===== src/rtl/stopwatch_pkg.sv =====
// Shared types and BCD digit-pair helpers for the lap stopwatch.
// State encoding, the mm:ss:cc time struct and the per-field digit limits.
package stopwatch_pkg;

  typedef enum logic [1:0] {
    ST_IDLE  = 2'd0,
    ST_RUN   = 2'd1,
    ST_PAUSE = 2'd2,
    ST_DONE  = 2'd3
  } sw_state_t;

  typedef struct packed {
    logic [7:0] mm;
    logic [7:0] ss;
    logic [7:0] cc;
  } bcd_time_t;

  localparam logic [7:0] CC_MAX = 8'h99;
  localparam logic [7:0] SS_MAX = 8'h59;
  localparam logic [7:0] MM_MAX = 8'h59;
  localparam bcd_time_t  TIME_ZERO = '0;

  // Returns {carry, next_pair}; carry is set when the pair rolls from max to 00.
  function automatic logic [8:0] pair_inc(input logic [7:0] v, input logic [7:0] max);
    if (v == max)              return {1'b1, 8'h00};
    else if (v[3:0] == 4'd9)   return {1'b0, v[7:4] + 4'd1, 4'd0};
    else                       return {1'b0, v[7:4], v[3:0] + 4'd1};
  endfunction

  // Returns {borrow, next_pair}; borrow is set when the pair wraps from 00 to max.
  function automatic logic [8:0] pair_dec(input logic [7:0] v, input logic [7:0] max);
    if (v == 8'h00)            return {1'b1, max};
    else if (v[3:0] == 4'd0)   return {1'b0, v[7:4] - 4'd1, 4'd9};
    else                       return {1'b0, v[7:4], v[3:0] - 4'd1};
  endfunction

endpackage


===== src/rtl/bcd_time_counter.sv =====
// Combinational next-time logic for the mm:ss:cc BCD counter.
// Up mode reports a 59:59.99 -> 00:00.00 rollover; down mode saturates at zero and flags it.
module bcd_time_counter
  import stopwatch_pkg::*;
(
  input  bcd_time_t i_time,
  input  logic      i_down,
  output bcd_time_t o_next,
  output logic      o_wrap,
  output logic      o_zero
);

  logic [8:0] w_cc_inc, w_ss_inc, w_mm_inc;
  logic [8:0] w_cc_dec, w_ss_dec, w_mm_dec;
  bcd_time_t  w_dec;
  logic       w_underflow;

  always_comb begin
    w_cc_inc = pair_inc(i_time.cc, CC_MAX);
    w_ss_inc = pair_inc(i_time.ss, SS_MAX);
    w_mm_inc = pair_inc(i_time.mm, MM_MAX);
    w_cc_dec = pair_dec(i_time.cc, CC_MAX);
    w_ss_dec = pair_dec(i_time.ss, SS_MAX);
    w_mm_dec = pair_dec(i_time.mm, MM_MAX);

    w_dec.cc = w_cc_dec[7:0];
    w_dec.ss = w_cc_dec[8] ? w_ss_dec[7:0] : i_time.ss;
    w_dec.mm = (w_cc_dec[8] && w_ss_dec[8]) ? w_mm_dec[7:0] : i_time.mm;
    // Every pair borrowing at once only happens from 00:00.00.
    w_underflow = w_cc_dec[8] && w_ss_dec[8] && w_mm_dec[8];

    o_next = i_time;
    o_wrap = 1'b0;
    o_zero = 1'b0;
    if (i_down) begin
      o_next = w_underflow ? TIME_ZERO : w_dec;
      o_zero = w_underflow || (w_dec == TIME_ZERO);
    end else begin
      o_next.cc = w_cc_inc[7:0];
      o_next.ss = w_cc_inc[8] ? w_ss_inc[7:0] : i_time.ss;
      o_next.mm = (w_cc_inc[8] && w_ss_inc[8]) ? w_mm_inc[7:0] : i_time.mm;
      o_wrap    = w_cc_inc[8] && w_ss_inc[8] && w_mm_inc[8];
    end
  end

endmodule


===== src/rtl/lap_stopwatch.sv =====
// Centisecond BCD stopwatch with run/pause FSM, prescaler and a small lap memory.
// Countdown (down mode, preset load, DONE state) is built only with LAP_STOPWATCH_COUNTDOWN_EN.
module lap_stopwatch
  import stopwatch_pkg::*;
#(
  parameter  int CLK_DIV   = 500000,
  parameter  int LAP_DEPTH = 4,
  localparam int SEL_W     = (LAP_DEPTH > 1) ? $clog2(LAP_DEPTH) : 1,
  localparam int CNT_W     = $clog2(LAP_DEPTH + 1)
) (
  input  logic             clock,
  input  logic             reset_n,
  input  logic             start_stop,
  input  logic             clear,
  input  logic             lap,
  input  logic             mode,
  input  logic [23:0]      preset,
  input  logic [SEL_W-1:0] lap_sel,
  input  logic             view_lap,
  output logic [23:0]      disp_bcd,
  output logic             running,
  output logic [CNT_W-1:0] lap_count,
  output logic             lap_full,
  output logic             done,
  output logic             wrap,
  output logic [1:0]       dbg_state
);

  localparam int PRE_W = $clog2(CLK_DIV);

  sw_state_t        r_state;
  bcd_time_t        r_time;
  logic [PRE_W-1:0] r_pre;
  logic [CNT_W-1:0] r_lap_count;
  logic             r_wrap;
  bcd_time_t        r_laps [LAP_DEPTH];

  bcd_time_t w_next, w_load_time;
  logic      w_tick, w_wrap, w_zero, w_down, w_lap_wr, w_lap_view;

`ifdef LAP_STOPWATCH_COUNTDOWN_EN
  logic r_mode_down;

  // Direction is frozen once the watch leaves IDLE.
  always_ff @(posedge clock or negedge reset_n) begin
    if (!reset_n)                r_mode_down <= 1'b0;
    else if (r_state == ST_IDLE) r_mode_down <= mode;
  end

  assign w_down      = r_mode_down;
  assign w_load_time = mode ? bcd_time_t'(preset) : TIME_ZERO;
  assign done        = (r_state == ST_DONE);
`else
  logic w_unused_cfg;
  assign w_unused_cfg = ^{mode, preset};
  assign w_down       = 1'b0;
  assign w_load_time  = TIME_ZERO;
  assign done         = 1'b0;
`endif

  bcd_time_counter u_counter (
    .i_time (r_time),
    .i_down (w_down),
    .o_next (w_next),
    .o_wrap (w_wrap),
    .o_zero (w_zero)
  );

  assign w_tick   = (r_state == ST_RUN) && (r_pre == PRE_W'(CLK_DIV - 1));
  assign w_lap_wr = lap && !clear && !lap_full &&
                    ((r_state == ST_RUN) || (r_state == ST_PAUSE));

  always_ff @(posedge clock or negedge reset_n) begin
    if (!reset_n) begin
      r_state     <= ST_IDLE;
      r_time      <= TIME_ZERO;
      r_pre       <= '0;
      r_lap_count <= '0;
      r_wrap      <= 1'b0;
    end else begin
      r_wrap <= 1'b0;
      if (clear) begin
        r_state     <= ST_IDLE;
        r_time      <= TIME_ZERO;
        r_pre       <= '0;
        r_lap_count <= '0;
      end else begin
        if (w_lap_wr) r_lap_count <= r_lap_count + 1'b1;
        case (r_state)
          ST_IDLE: begin
            if (start_stop) begin
              r_state <= ST_RUN;
              r_time  <= w_load_time;
              r_pre   <= '0;
            end
          end
          ST_RUN: begin
            r_pre <= w_tick ? '0 : r_pre + 1'b1;
            if (w_tick) begin
              r_time <= w_next;
              r_wrap <= w_wrap;
            end
            // Reaching zero outranks a simultaneous pause request.
            if (w_tick && w_zero) r_state <= ST_DONE;
            else if (start_stop)  r_state <= ST_PAUSE;
          end
          ST_PAUSE: begin
            if (start_stop) r_state <= ST_RUN;
          end
          default: ;
        endcase
      end
    end
  end

  // Lap entries are only meaningful below lap_count, so they need no reset.
  always_ff @(posedge clock) begin
    if (w_lap_wr) r_laps[r_lap_count[SEL_W-1:0]] <= r_time;
  end

  assign w_lap_view = view_lap && (CNT_W'(lap_sel) < r_lap_count);
  assign disp_bcd   = w_lap_view ? r_laps[lap_sel] : r_time;
  assign running    = (r_state == ST_RUN);
  assign lap_count  = r_lap_count;
  assign lap_full   = (r_lap_count == CNT_W'(LAP_DEPTH));
  assign wrap       = r_wrap;
  assign dbg_state  = r_state;

endmodule


===== config.mk =====
export PLATFORM = asap7
export DESIGN_NAME = lap_stopwatch
export DESIGN_NICKNAME = d
export VERILOG_FILES = /design/src/rtl/stopwatch_pkg.sv /design/src/rtl/bcd_time_counter.sv /design/src/rtl/lap_stopwatch.sv
export SDC_FILE = /design/constraint.sdc
export NUM_CORES = 1
export LEC_CHECK = 0
export ABC_AREA = 1
export BUFFER_PORTS_ARGS = -buffer_cell BUFx2_ASAP7_75t_R
export CORE_MARGIN = 2
export CORE_UTILIZATION = 35
export CORNER = BC
export DETAILED_ROUTE_END_ITERATION = 8
export GPL_ROUTABILITY_DRIVEN = 0
export MAX_ROUTING_LAYER = M5
export PLACE_DENSITY = 0.5
export SYNTH_ARGS = -nofsm -noshare
export SYNTH_HDL_FRONTEND = slang
export SYNTH_HIERARCHICAL = 1
export SYNTH_MINIMUM_KEEP_SIZE = 0
export SYNTH_SLANG_ARGS = --single-unit

===== constraint.sdc =====
# times in ps, capacitances in fF
create_clock -name clock -period 590 [get_ports clock]
set_input_delay 29.5 -clock clock [delete_from_list [all_inputs] [get_ports clock]]
set_output_delay 29.5 -clock clock [all_outputs]
set_load 1 [all_outputs]

==> results of run 1 <==
## sequential cells by signal, summed over array words and instances (netlist names)
register / cells
r_laps: 96
r_time: 24
r_pre: 19
lap_count: 3
dbg_state: 2
wrap: 1
## final cells by class
cell class / instances / area [um2] / area share (%)
inverter: 149 / 6.68 / 4.51
clock buffer: 26 / 5.02 / 3.39
sequential: 145 / 46.6 / 31.5
tap: 144 / 4.20 / 2.84
timing repair buffer: 56 / 4.34 / 2.94
clock inverter: 6 / 0.481 / 0.325
tie: 51 / 2.23 / 1.51
multi-input combinational: 777 / 78.4 / 53.0
## cell families after synthesis
logic type	after synthesis	share of synthesized area, %
flip-flops	145	33.8
buffers and inverters	211	9.19
AO/OA/AOI/OAI	279	21.5
other	2	0.0635
XOR/XNOR	22	2.57
AND/OR/NAND/NOR	476	32.9
## stage by stage
| stage | hold slack (ps) | util [%] | cell area [um2] | worst slack, ps | instances |
|---|---|---|---|---|---|
| 6_report | 5.08 | 38.5 | 148 | 235 | 1354 |
| 5_1_grt | 3.43 | 38.5 | 148 | 218 | 1354 |
| 4_1_cts | 0.270 | 38.4 | 148 | 231 | 1351 |
| 3_5_place_dp | 43.5 | 36.9 | 142 | 240 | 1315 |
| 3_3_place_gp | 43.2 | 36.9 | 142 | 237 | 1315 |
| 2_1_floorplan | 12.6 | - | 140 | 321 | 1184 |
## synthesized netlist by cell type, types with 2 or more instances
library cell,n,area [um2]
NOR2x2_ASAP7_75t_R,12,1.75
OAI21x1_ASAP7_75t_R,70,8.16
BUFx12f_ASAP7_75t_R,2,0.525
DFFASRHQNx1_ASAP7_75t_R,49,18.6
AND4x1_ASAP7_75t_R,2,0.204
XOR2x2_ASAP7_75t_R,18,2.89
NOR3x1_ASAP7_75t_R,5,0.802
BUFx6f_ASAP7_75t_R,9,1.31
AO21x2_ASAP7_75t_R,2,0.204
OAI22x1_ASAP7_75t_R,6,0.875
AND2x2_ASAP7_75t_R,25,2.19
INVx3_ASAP7_75t_R,2,0.146
NAND3x1_ASAP7_75t_R,16,2.57
BUFx4f_ASAP7_75t_R,7,0.816
OA21x2_ASAP7_75t_R,78,7.96
OR3x1_ASAP7_75t_R,3,0.262
XNOR2x2_ASAP7_75t_R,3,0.481
INVx2_ASAP7_75t_R,4,0.233
NAND2x2_ASAP7_75t_R,21,3.06
OR2x2_ASAP7_75t_R,5,0.437
NAND2x1_ASAP7_75t_R,238,20.8
BUFx3_ASAP7_75t_R,8,0.700
NOR2x1_ASAP7_75t_R,116,10.1
AO21x1_ASAP7_75t_R,75,6.56
INVx1_ASAP7_75t_R,142,6.21
AND3x1_ASAP7_75t_R,29,2.54
AO32x1_ASAP7_75t_R,28,3.27
AOI21x1_ASAP7_75t_R,15,1.75
BUFx2_ASAP7_75t_R,36,2.62
DFFHQNx1_ASAP7_75t_R,96,28.0
## final timing paths
path	from	to	slack, ps
setup / recovery	lap_count[1]$_DFFE_PN0P_	disp_bcd[10]	235
hold / removal	reset_n	lap_count[0]$_DFFE_PN0P_	5
setup reg to reg	dbg_state[0]$_DFFE_PN0P_	r_time[12]$_DFFE_PN0P_	264
hold reg to reg	r_time[12]$_DFFE_PN0P_	r_laps[2][12]$_DFFE_PP_	43
max in group asynchronous	reset_n	r_time[9]$_DFFE_PN0P_	541
min in group clock	lap	lap_count[1]$_DFFE_PN0P_	7
## metal layers
| metal | global-route usage (%) | part of all wire (%) | up-vias |
|---|---|---|---|
| M2 | 13.5 | 45 | 4960 |
| M6 | - | 0 | 0 |
| M5 | 1.38 | 2.1 | 0 |
| M1 | - | - | 3688 |
| M7 | - | 0 | - |
| M4 | 1.43 | 3.9 | 48 |
| M3 | 12.1 | 49 | 204 |
## power groups by stage
stage	registers (mW)	logic [mW]	clock network (mW)
2_1_floorplan	0.561	1.04	0
3_3_place_gp	0.573	1.10	0
3_5_place_dp	0.573	1.10	0
4_1_cts	0.563	1.11	0.402
5_1_grt	0.568	1.17	0.416
6_report	0.562	1.11	0.396
## worst max-delay path, delay by kind of cell (launching register included)
family / cells / cell delay (ps)
AO/OA/AOI/OAI: 3 / 113
flip-flops: 1 / 52
buffers and inverters: 2 / 42
AND/OR/NAND/NOR: 1 / 19
==> impl_metrics.ini, run 1 <==
[run_status]
run_status = complete, no violations

[routing]
first_pass_iters = 4
detailed_router_s_first_iteration_violation_count = 131
wl_m4_um = 104
drt-vias-per-instance = 6.57
wirelength_m2_um = 1200
antenna_left = 0
wl_per_cell_um = 1.99
detailroute.wirelength.m3_um = 1330
post-route-drc-count = 0
route.final.wire_length_um = 2690
vias = 8900

[power]
total_switching_power_uw = 875
power.share.switching_pct = 42.3
power-per-cell-area_nw_per_um2 = 14000
clock_power_share_pct = 19.1
power_leakage_nw = 88.9
power_report.internal_total_mw = 1.20
power.total_mw = 2.07
seqPwrFrac_pct = 27.1
power.combinational.fraction_pct = 53.8
ir_drop_uv = 3790

[critical_path]
cpMaxStageDelayCell = OA21x2_ASAP7_75t_R
timing.critical_path.cells = INVx1 -> OA211x2 -> OA21x2 -> NOR2x1 -> AO21x1 -> BUFx2
critPathMaxFanout = 41
worst_path_largest_cell_delay_ps = 65
cp-start-kind = flop
required_time_of_the_worst_setup_path_ps = 561
cp_data_arrival_time_ps = 325
worstRegToRegCells = 7
path_class = flop to primary output
critical_path.endpoint_type = primary output

[logic_synthesis]
ys_seq_area_share_pct = 33.8
ys_warn_count = 33
synth_area_um2 = 138
gate_count_of_the_mapped_netlist = 1135
synth-main-ff-cell = DFFHQNx1_ASAP7_75t_R
syn_avg_cell_area_um2 = 0.121
ys_ff_latch = 145
synth_cell_type_count = 43
async_flop_share_pct = 33.8

[cells_and_area]
n_fill_cell = 1991
commonest_non_fill_non_tap_cells_in_the_layout = 237 x NAND2x1_ASAP7_75t_R, 142 x INVx1_ASAP7_75t_R, 116 x NOR2x1_ASAP7_75t_R
drive_above_1_share_pct = 21.9
design.final.nets = 1230
layout_commonest_cell = NAND2x1_ASAP7_75t_R
area_growth_pct = 7.47
antenna_cells_inserted = 0

[global_routing]
grt_pass1_wl_um = 4250
number_of_global_route_vias_before_repair = 8212
grt-ovfl-total = 0
pin_count_of_the_biggest_net_entering_global_routing = 73
global_route_total_usage_across_every_layer_pct = 7.65

[timing]
final_period_minus_worst_setup_slack_ps = 355
timing.max_slew.rel_slack_pct = 28.9
slew_violations = 0
fin_tns_setup_ps = 0
hold_violations = 0
setup_viol_count_final = 0
worst_clock_skew_ps = 12.4
clock.fmax_mhz = 2820
layout_worst_path_cycle_share_pct = 60.1
worst_slew_pin_slew_ps = 227
unrepaired_setup_endpoints_after_global_routing = false

[run]
max_cap_violations = 0

[clock_tree]
ctsHtreeMaxLevel = 4
clock_tree_from_tritoncts = done
clk_pin_slew_worst_paths_ps = 13
worst_skew_pair.late_latency_ps = 71
clock_sink_count = 145
ctsLongestPathBuffers = 2
cts.root.buffer_cell = BUFx4_ASAP7_75t_R
ctsHoldBuffers = 4
cts-resized-gates = 0
postCtsSetupBuffers = 0
cts-buffers-inserted = 17

[die]
initial_utilization_pct = 35.8
io_pins = 66
die-area_um2 = 568
die_x_um = 23.8
chipHeight_um = 23.8
core_um2 = 384
row_count = 72

[placed_design]
port_buffers = 39
dp_hpwl_um = 1880

[worst_hold_path]
hp-class = input pin to asynchronous set/reset pin
No activity file was read; power rests on OpenSTA's default activity.
==> run 2: changes to the inputs <==
--- a/config.mk
+++ b/config.mk
@@ -13,7 +13,7 @@
 export DETAILED_ROUTE_END_ITERATION = 8
 export GPL_ROUTABILITY_DRIVEN = 0
 export MAX_ROUTING_LAYER = M5
-export PLACE_DENSITY = 0.5
+export PLACE_DENSITY = 0.52
 export SYNTH_ARGS = -nofsm -noshare
 export SYNTH_HDL_FRONTEND = slang
 export SYNTH_HIERARCHICAL = 1
==> constraint.sdc (replaced) <==
# times in ps, capacitances in fF
create_clock -name clock -period 305 [get_ports clock]
set_input_delay 15.25 -clock clock [delete_from_list [all_inputs] [get_ports clock]]
set_output_delay 15.25 -clock clock [all_outputs]
set_load 1 [all_outputs]
==> impl_metrics.ini, run 2 (synthesis results as in run 1) <==
[cells_and_area]
commonest_non_fill_non_tap_cells_in_the_layout = 237 x NAND2x1_ASAP7_75t_R, 142 x INVx1_ASAP7_75t_R, 116 x NOR2x1_ASAP7_75t_R
antenna_cells_inserted = 0
n_fill_cell = 1993
drive_above_1_share_pct = 24.8
final_cell_count_no_fill = 1400
design.final.nets = 1276
layout_commonest_cell = NAND2x1_ASAP7_75t_R
area_growth_pct = 10.8
largest_register_ff_count = 96

[timing]
unrepaired_setup_endpoints_after_global_routing = false
finalHoldWorstSlack_ps = 9.96
worst_clock_skew_ps = 13.4
hold_violations = 0
timing.max_slew.rel_slack_pct = 64.7
worst_slew_pin_slew_ps = 113
final_period_minus_worst_setup_slack_ps = 287
clock.fmax_mhz = 3480
layout_worst_path_cycle_share_pct = 94.2
setup_viol_count_final = 0
slew_violations = 0
fin_tns_setup_ps = 0

[routing]
post-route-drc-count = 0
wirelength_m2_um = 1230
wl_per_cell_um = 1.94
drt-vias-per-instance = 6.50
wl_m4_um = 109
detailed_router_s_first_iteration_violation_count = 149
top_layer_used = M5
vias = 9105
antenna_left = 0
first_pass_iters = 4
detailroute.wirelength.m3_um = 1320
route.final.wire_length_um = 2720

[critical_path]
crit-reg2reg-capture = r_time[20]$_DFFE_PN0P_
setup.worst_path.start = lap_count[0]$_DFFE_PN0P_
timing.critical_path.cells = INVx1 -> OA211x2 -> OA21x2 -> BUFx6f -> NOR2x1 -> AO21x1 -> BUFx2
cpMaxStageDelayCell = DFFASRHQNx1_ASAP7_75t_R
cp_data_arrival_time_ps = 272
critical_path.endpoint_type = primary output
crit-reg2reg-launch = r_time[3]$_DFFE_PN0P_
path_class = flop to primary output
worstRegToRegCells = 12
r2r_setup_slack_ps = 31
worst_path_largest_cell_delay_ps = 50
critPathMaxFanout = 16
cp-start-kind = flop
required_time_of_the_worst_setup_path_ps = 290

[die]
initial_utilization_pct = 35.8
row_count = 72
die-area_um2 = 568
io_pins = 66
core_um2 = 384
die_x_um = 23.8
chipHeight_um = 23.8

[placed_design]
dp.cells = 1350
dp_hpwl_um = 1980
port_buffers = 39

[clock_tree]
cts-resized-gates = 0
cts-buffers-inserted = 17
clk_pin_slew_worst_paths_ps = 13
clock_sink_count = 145
cts.root.buffer_cell = BUFx4_ASAP7_75t_R
ctsLongestPathBuffers = 2
clock_tree_from_tritoncts = done
worst_skew_pair.late_latency_ps = 72
ctsHtreeMaxLevel = 4

[power]
power_leakage_nw = 94.6
ir_drop_uv = 6880
power-per-cell-area_nw_per_um2 = 26700
power.total_mw = 4.07

[global_routing]
grt_pass1_wl_um = 4390
number_of_global_route_vias_before_repair = 8437
global_route_total_usage_across_every_layer_pct = 7.91
pin_count_of_the_biggest_net_entering_global_routing = 34
grt-ovfl-total = 0

[worst_hold_path]
hp-class = input pin to asynchronous set/reset pin

[run_status]
run_status = complete, no violations

[run]
max_cap_violations = 0
run 2: changes by cell type in the layout (fill, tap and decap cells not counted), sizes merged:
cell	change
BUF	+43
CKINVDC	+1
INV	+2
run 2: timing repair:
item / 4_1_cts / 5_1_grt
endpoints found under the setup margin: 13 / 0
setup buffers: 1 / 0
endpoints found under the hold margin: 55 / 0
hold buffers: 17 / 0
run 2: worst max-delay path by stage:
stage | slack (ps) | cells after the start | endpoint
after floorplan | 36 | 12 | r_time[22]$_DFFE_PN0P_
after global placement | 45 | 13 | r_time[22]$_DFFE_PN0P_
after detailed placement | 45 | 13 | r_time[22]$_DFFE_PN0P_
after CTS | 18 | 7 | disp_bcd[8]
after global routing | 8 | 7 | disp_bcd[8]
final | 18 | 7 | disp_bcd[8]
run 2: metal layers:
| metal | up-vias | GRT usage, % |
|---|---|---|
| M7 | - | - |
| M6 | 0 | - |
| M5 | 0 | 1.65 |
| M4 | 54 | 1.37 |
| M3 | 230 | 11.9 |
| M2 | 5042 | 14.6 |
| M1 | 3779 | - |
run 2: stage by stage:
step	cell area (um2)	setup WS, ps	util, %
floorplan	140	35.6	-
global placement	145	44.5	37.8
detailed placement	145	44.9	37.8
CTS	153	17.5	39.7
global route	153	7.93	39.7
finish	153	17.7	39.7
run 2: worst max-delay path, delay by kind of cell (launching register included):
| kind | cells | cell delay [ps] |
|---|---|---|
| simple gates | 1 | 11 |
| buf+inv | 3 | 55 |
| flops | 1 | 50 |
| compound gates | 3 | 71 |
run 2: layout make-up:
type                            instances  area [um2]  share of cell area, %
Timing Repair Buffer                  102        8.69                   5.70
Tie cell                               51        2.23                   1.46
Sequential cell                       145        46.6                   30.5
Clock inverter                          9       0.991                  0.650
Multi-Input combinational cell        777        78.4                   51.4
Inverter                              149        6.68                   4.38
Clock buffer                           23        4.80                   3.14
Tap cell                              144        4.20                   2.75
run 2: power breakdown:
part | internal (mW) | switching (mW) | total [mW] | leakage, nW
Clock | 0.463 | 0.311 | 0.774 | 5.16
Combinational | 0.968 | 1.24 | 2.21 | 69.5
Sequential | 0.917 | 0.169 | 1.09 | 19.9
==> run 3: changes to the inputs <==
--- a/config.mk
+++ b/config.mk
@@ -10,10 +10,12 @@
 export CORE_MARGIN = 2
 export CORE_UTILIZATION = 35
 export CORNER = BC
+export CTS_BUF_LIST = BUFx8_ASAP7_75t_R
 export DETAILED_ROUTE_END_ITERATION = 8
 export GPL_ROUTABILITY_DRIVEN = 0
 export MAX_ROUTING_LAYER = M5
 export PLACE_DENSITY = 0.52
+export SLEW_MARGIN = 5
 export SYNTH_ARGS = -nofsm -noshare
 export SYNTH_HDL_FRONTEND = slang
 export SYNTH_HIERARCHICAL = 1
==> impl_metrics.ini, run 3 (synthesis results as in run 1) <==
[clock_tree]
clock_tree_from_tritoncts = done
clock_sink_count = 145
cts-resized-gates = 0
cts-buffers-inserted = 17
clk_pin_slew_worst_paths_ps = 13
cts.root.buffer_cell = BUFx8_ASAP7_75t_R
worst_skew_pair.late_latency_ps = 55
ctsHtreeMaxLevel = 4
ctsLongestPathBuffers = 2

[cells_and_area]
antenna_cells_inserted = 0
largest_register_ff_count = 96
final_core_util_pct = 39.2
area_growth_pct = 9.35
stdcell_area_um2 = 151
drive_above_1_share_pct = 24.0
commonest_non_fill_non_tap_cells_in_the_layout = 237 x NAND2x1_ASAP7_75t_R, 142 x INVx1_ASAP7_75t_R, 116 x NOR2x1_ASAP7_75t_R
final_cell_count_no_fill = 1388
layout_commonest_cell = NAND2x1_ASAP7_75t_R
design.final.nets = 1264
n_fill_cell = 1993

[die]
io_pins = 66
row_count = 72
core_um2 = 384
die-area_um2 = 568
chipHeight_um = 23.8
initial_utilization_pct = 35.8
die_x_um = 23.8

[timing]
clock.fmax_mhz = 3440
unrepaired_setup_endpoints_after_global_routing = false
timing.max_slew.rel_slack_pct = 46.8
finalHoldWorstSlack_ps = 2.51
fin_tns_setup_ps = 0
slew_violations = 0
worst_slew_pin_slew_ps = 170
hold_violations = 0
worst_clock_skew_ps = 9.90
setup_ws_final_ps = 14.2
layout_worst_path_cycle_share_pct = 95.4
setup_viol_count_final = 0
final_period_minus_worst_setup_slack_ps = 291

[routing]
wl_per_cell_um = 1.94
wirelength_m2_um = 1240
route.final.wire_length_um = 2690
wl_m4_um = 106
vias = 8967
drt-vias-per-instance = 6.46
post-route-drc-count = 0
antenna_left = 0
first_pass_iters = 4
detailed_router_s_first_iteration_violation_count = 169
detailroute.wirelength.m3_um = 1290

[power]
clock_power_share_pct = 15.8
seqPwrFrac_pct = 27.8
power-per-cell-area_nw_per_um2 = 25900
power.total_mw = 3.90
power.combinational.fraction_pct = 56.4
total_switching_power_mw = 1.70
power_report.internal_total_mw = 2.20
power.share.switching_pct = 43.7
ir_drop_uv = 6110
power_leakage_nw = 92.4

[critical_path]
worst_path_largest_cell_delay_ps = 52
critical_path_buffer_and_inverter_count = 3
cpMaxStageDelayCell = DFFASRHQNx1_ASAP7_75t_R
path_delay_family = compound AO/OA/AOI/OAI gates
required_time_of_the_worst_setup_path_ps = 290
critical_path.endpoint_type = primary output
timing.critical_path.cells = INVx1 -> OA211x2 -> OA21x2 -> BUFx6f -> NOR2x1 -> AO21x1 -> BUFx2
cp-start-kind = flop
path_class = flop to primary output
critPathMaxFanout = 19
cp_data_arrival_time_ps = 276

[placed_design]
dp.cells = 1350
dp_hpwl_um = 1980
post-place-ws_ps = 44.9
place_area_um2 = 145
port_buffers = 39

[global_routing]
number_of_global_route_vias_before_repair = 8347
pin_count_of_the_biggest_net_entering_global_routing = 50
global_route_total_usage_across_every_layer_pct = 7.78
grt_pass1_wl_um = 4330
grt-ovfl-total = 0

[worst_hold_path]
hp-class = input pin to flop

[run]
max_cap_violations = 0

[run_status]
run_status = complete, no violations
## run 3: cell types whose count changed in the layout (fill, tap and decap cells not counted)
cell,change
BUFx4_ASAP7_75t_R,-1
BUFx2_ASAP7_75t_R,-11
INVx2_ASAP7_75t_R,+2
BUFx8_ASAP7_75t_R,+17
BUFx10_ASAP7_75t_R,-16
BUFx12_ASAP7_75t_R,-2
INVx4_ASAP7_75t_R,+1
BUFx6f_ASAP7_75t_R,-1
BUFx24_ASAP7_75t_R,-1
## run 3: path summary, 6_finish.rpt
kind	end	slack (ps)	from	depth (start not counted)
worst max-delay path	disp_bcd[2]	14	lap_count[1]$_DFFE_PN0P_	7
worst min-delay path	dbg_state[1]$_DFFE_PN0P_	3	clear	4
worst max register to register	r_time[2]$_DFFE_PN0P_	38	dbg_state[1]$_DFFE_PN0P_	7
worst min register to register	r_pre[18]$_DFFE_PN0P_	43	r_pre[18]$_DFFE_PN0P_	1
max in group asynchronous	r_time[7]$_DFFE_PN0P_	260	reset_n	2
min in group asynchronous	lap_count[0]$_DFFE_PN0P_	5	reset_n	2
## run 3: metal layers
metal	track usage, %	up-vias	share of wire, %
M1	-	3755	-
M2	14.5	4959	46
M3	11.7	210	48
M4	1.48	43	3.9
M5	1.44	0	2.1
M6	-	0	0
M7	-	-	0
## run 3: power by group through the flow
stage	registers (mW)	clock network, mW	logic (mW)
final	1.08	0.615	2.20
after detailed placement	1.11	0	2.18
after CTS	1.09	0.629	2.19
after global routing	1.10	0.650	2.31
after floorplan	1.09	0	2.02
after global placement	1.11	0	2.18
## run 3: timing repair
item                       CTS  global route
setup buffers                0             0
hold buffers                 6             0
hold endpoints to repair     5             0
setup endpoints to repair    0             2
## run 3: worst min-delay path: cells and delay by family
family / cells / cell delay [ps]
buffers and inverters: 2 / 28
AO/OA/AOI/OAI: 2 / 24
## run 3: cell type report
type / instances / area, um2 / share of cell area (%)
inverters: 149 / 6.68 / 4.44
clock buffers: 20 / 3.50 / 2.32
tie cells: 51 / 2.23 / 1.48
repair buffers: 90 / 7.74 / 5.14
flip-flops and latches: 145 / 46.6 / 30.9
clock inverters: 12 / 1.20 / 0.794
well taps: 144 / 4.20 / 2.79
multi-input cells: 777 / 78.4 / 52.1
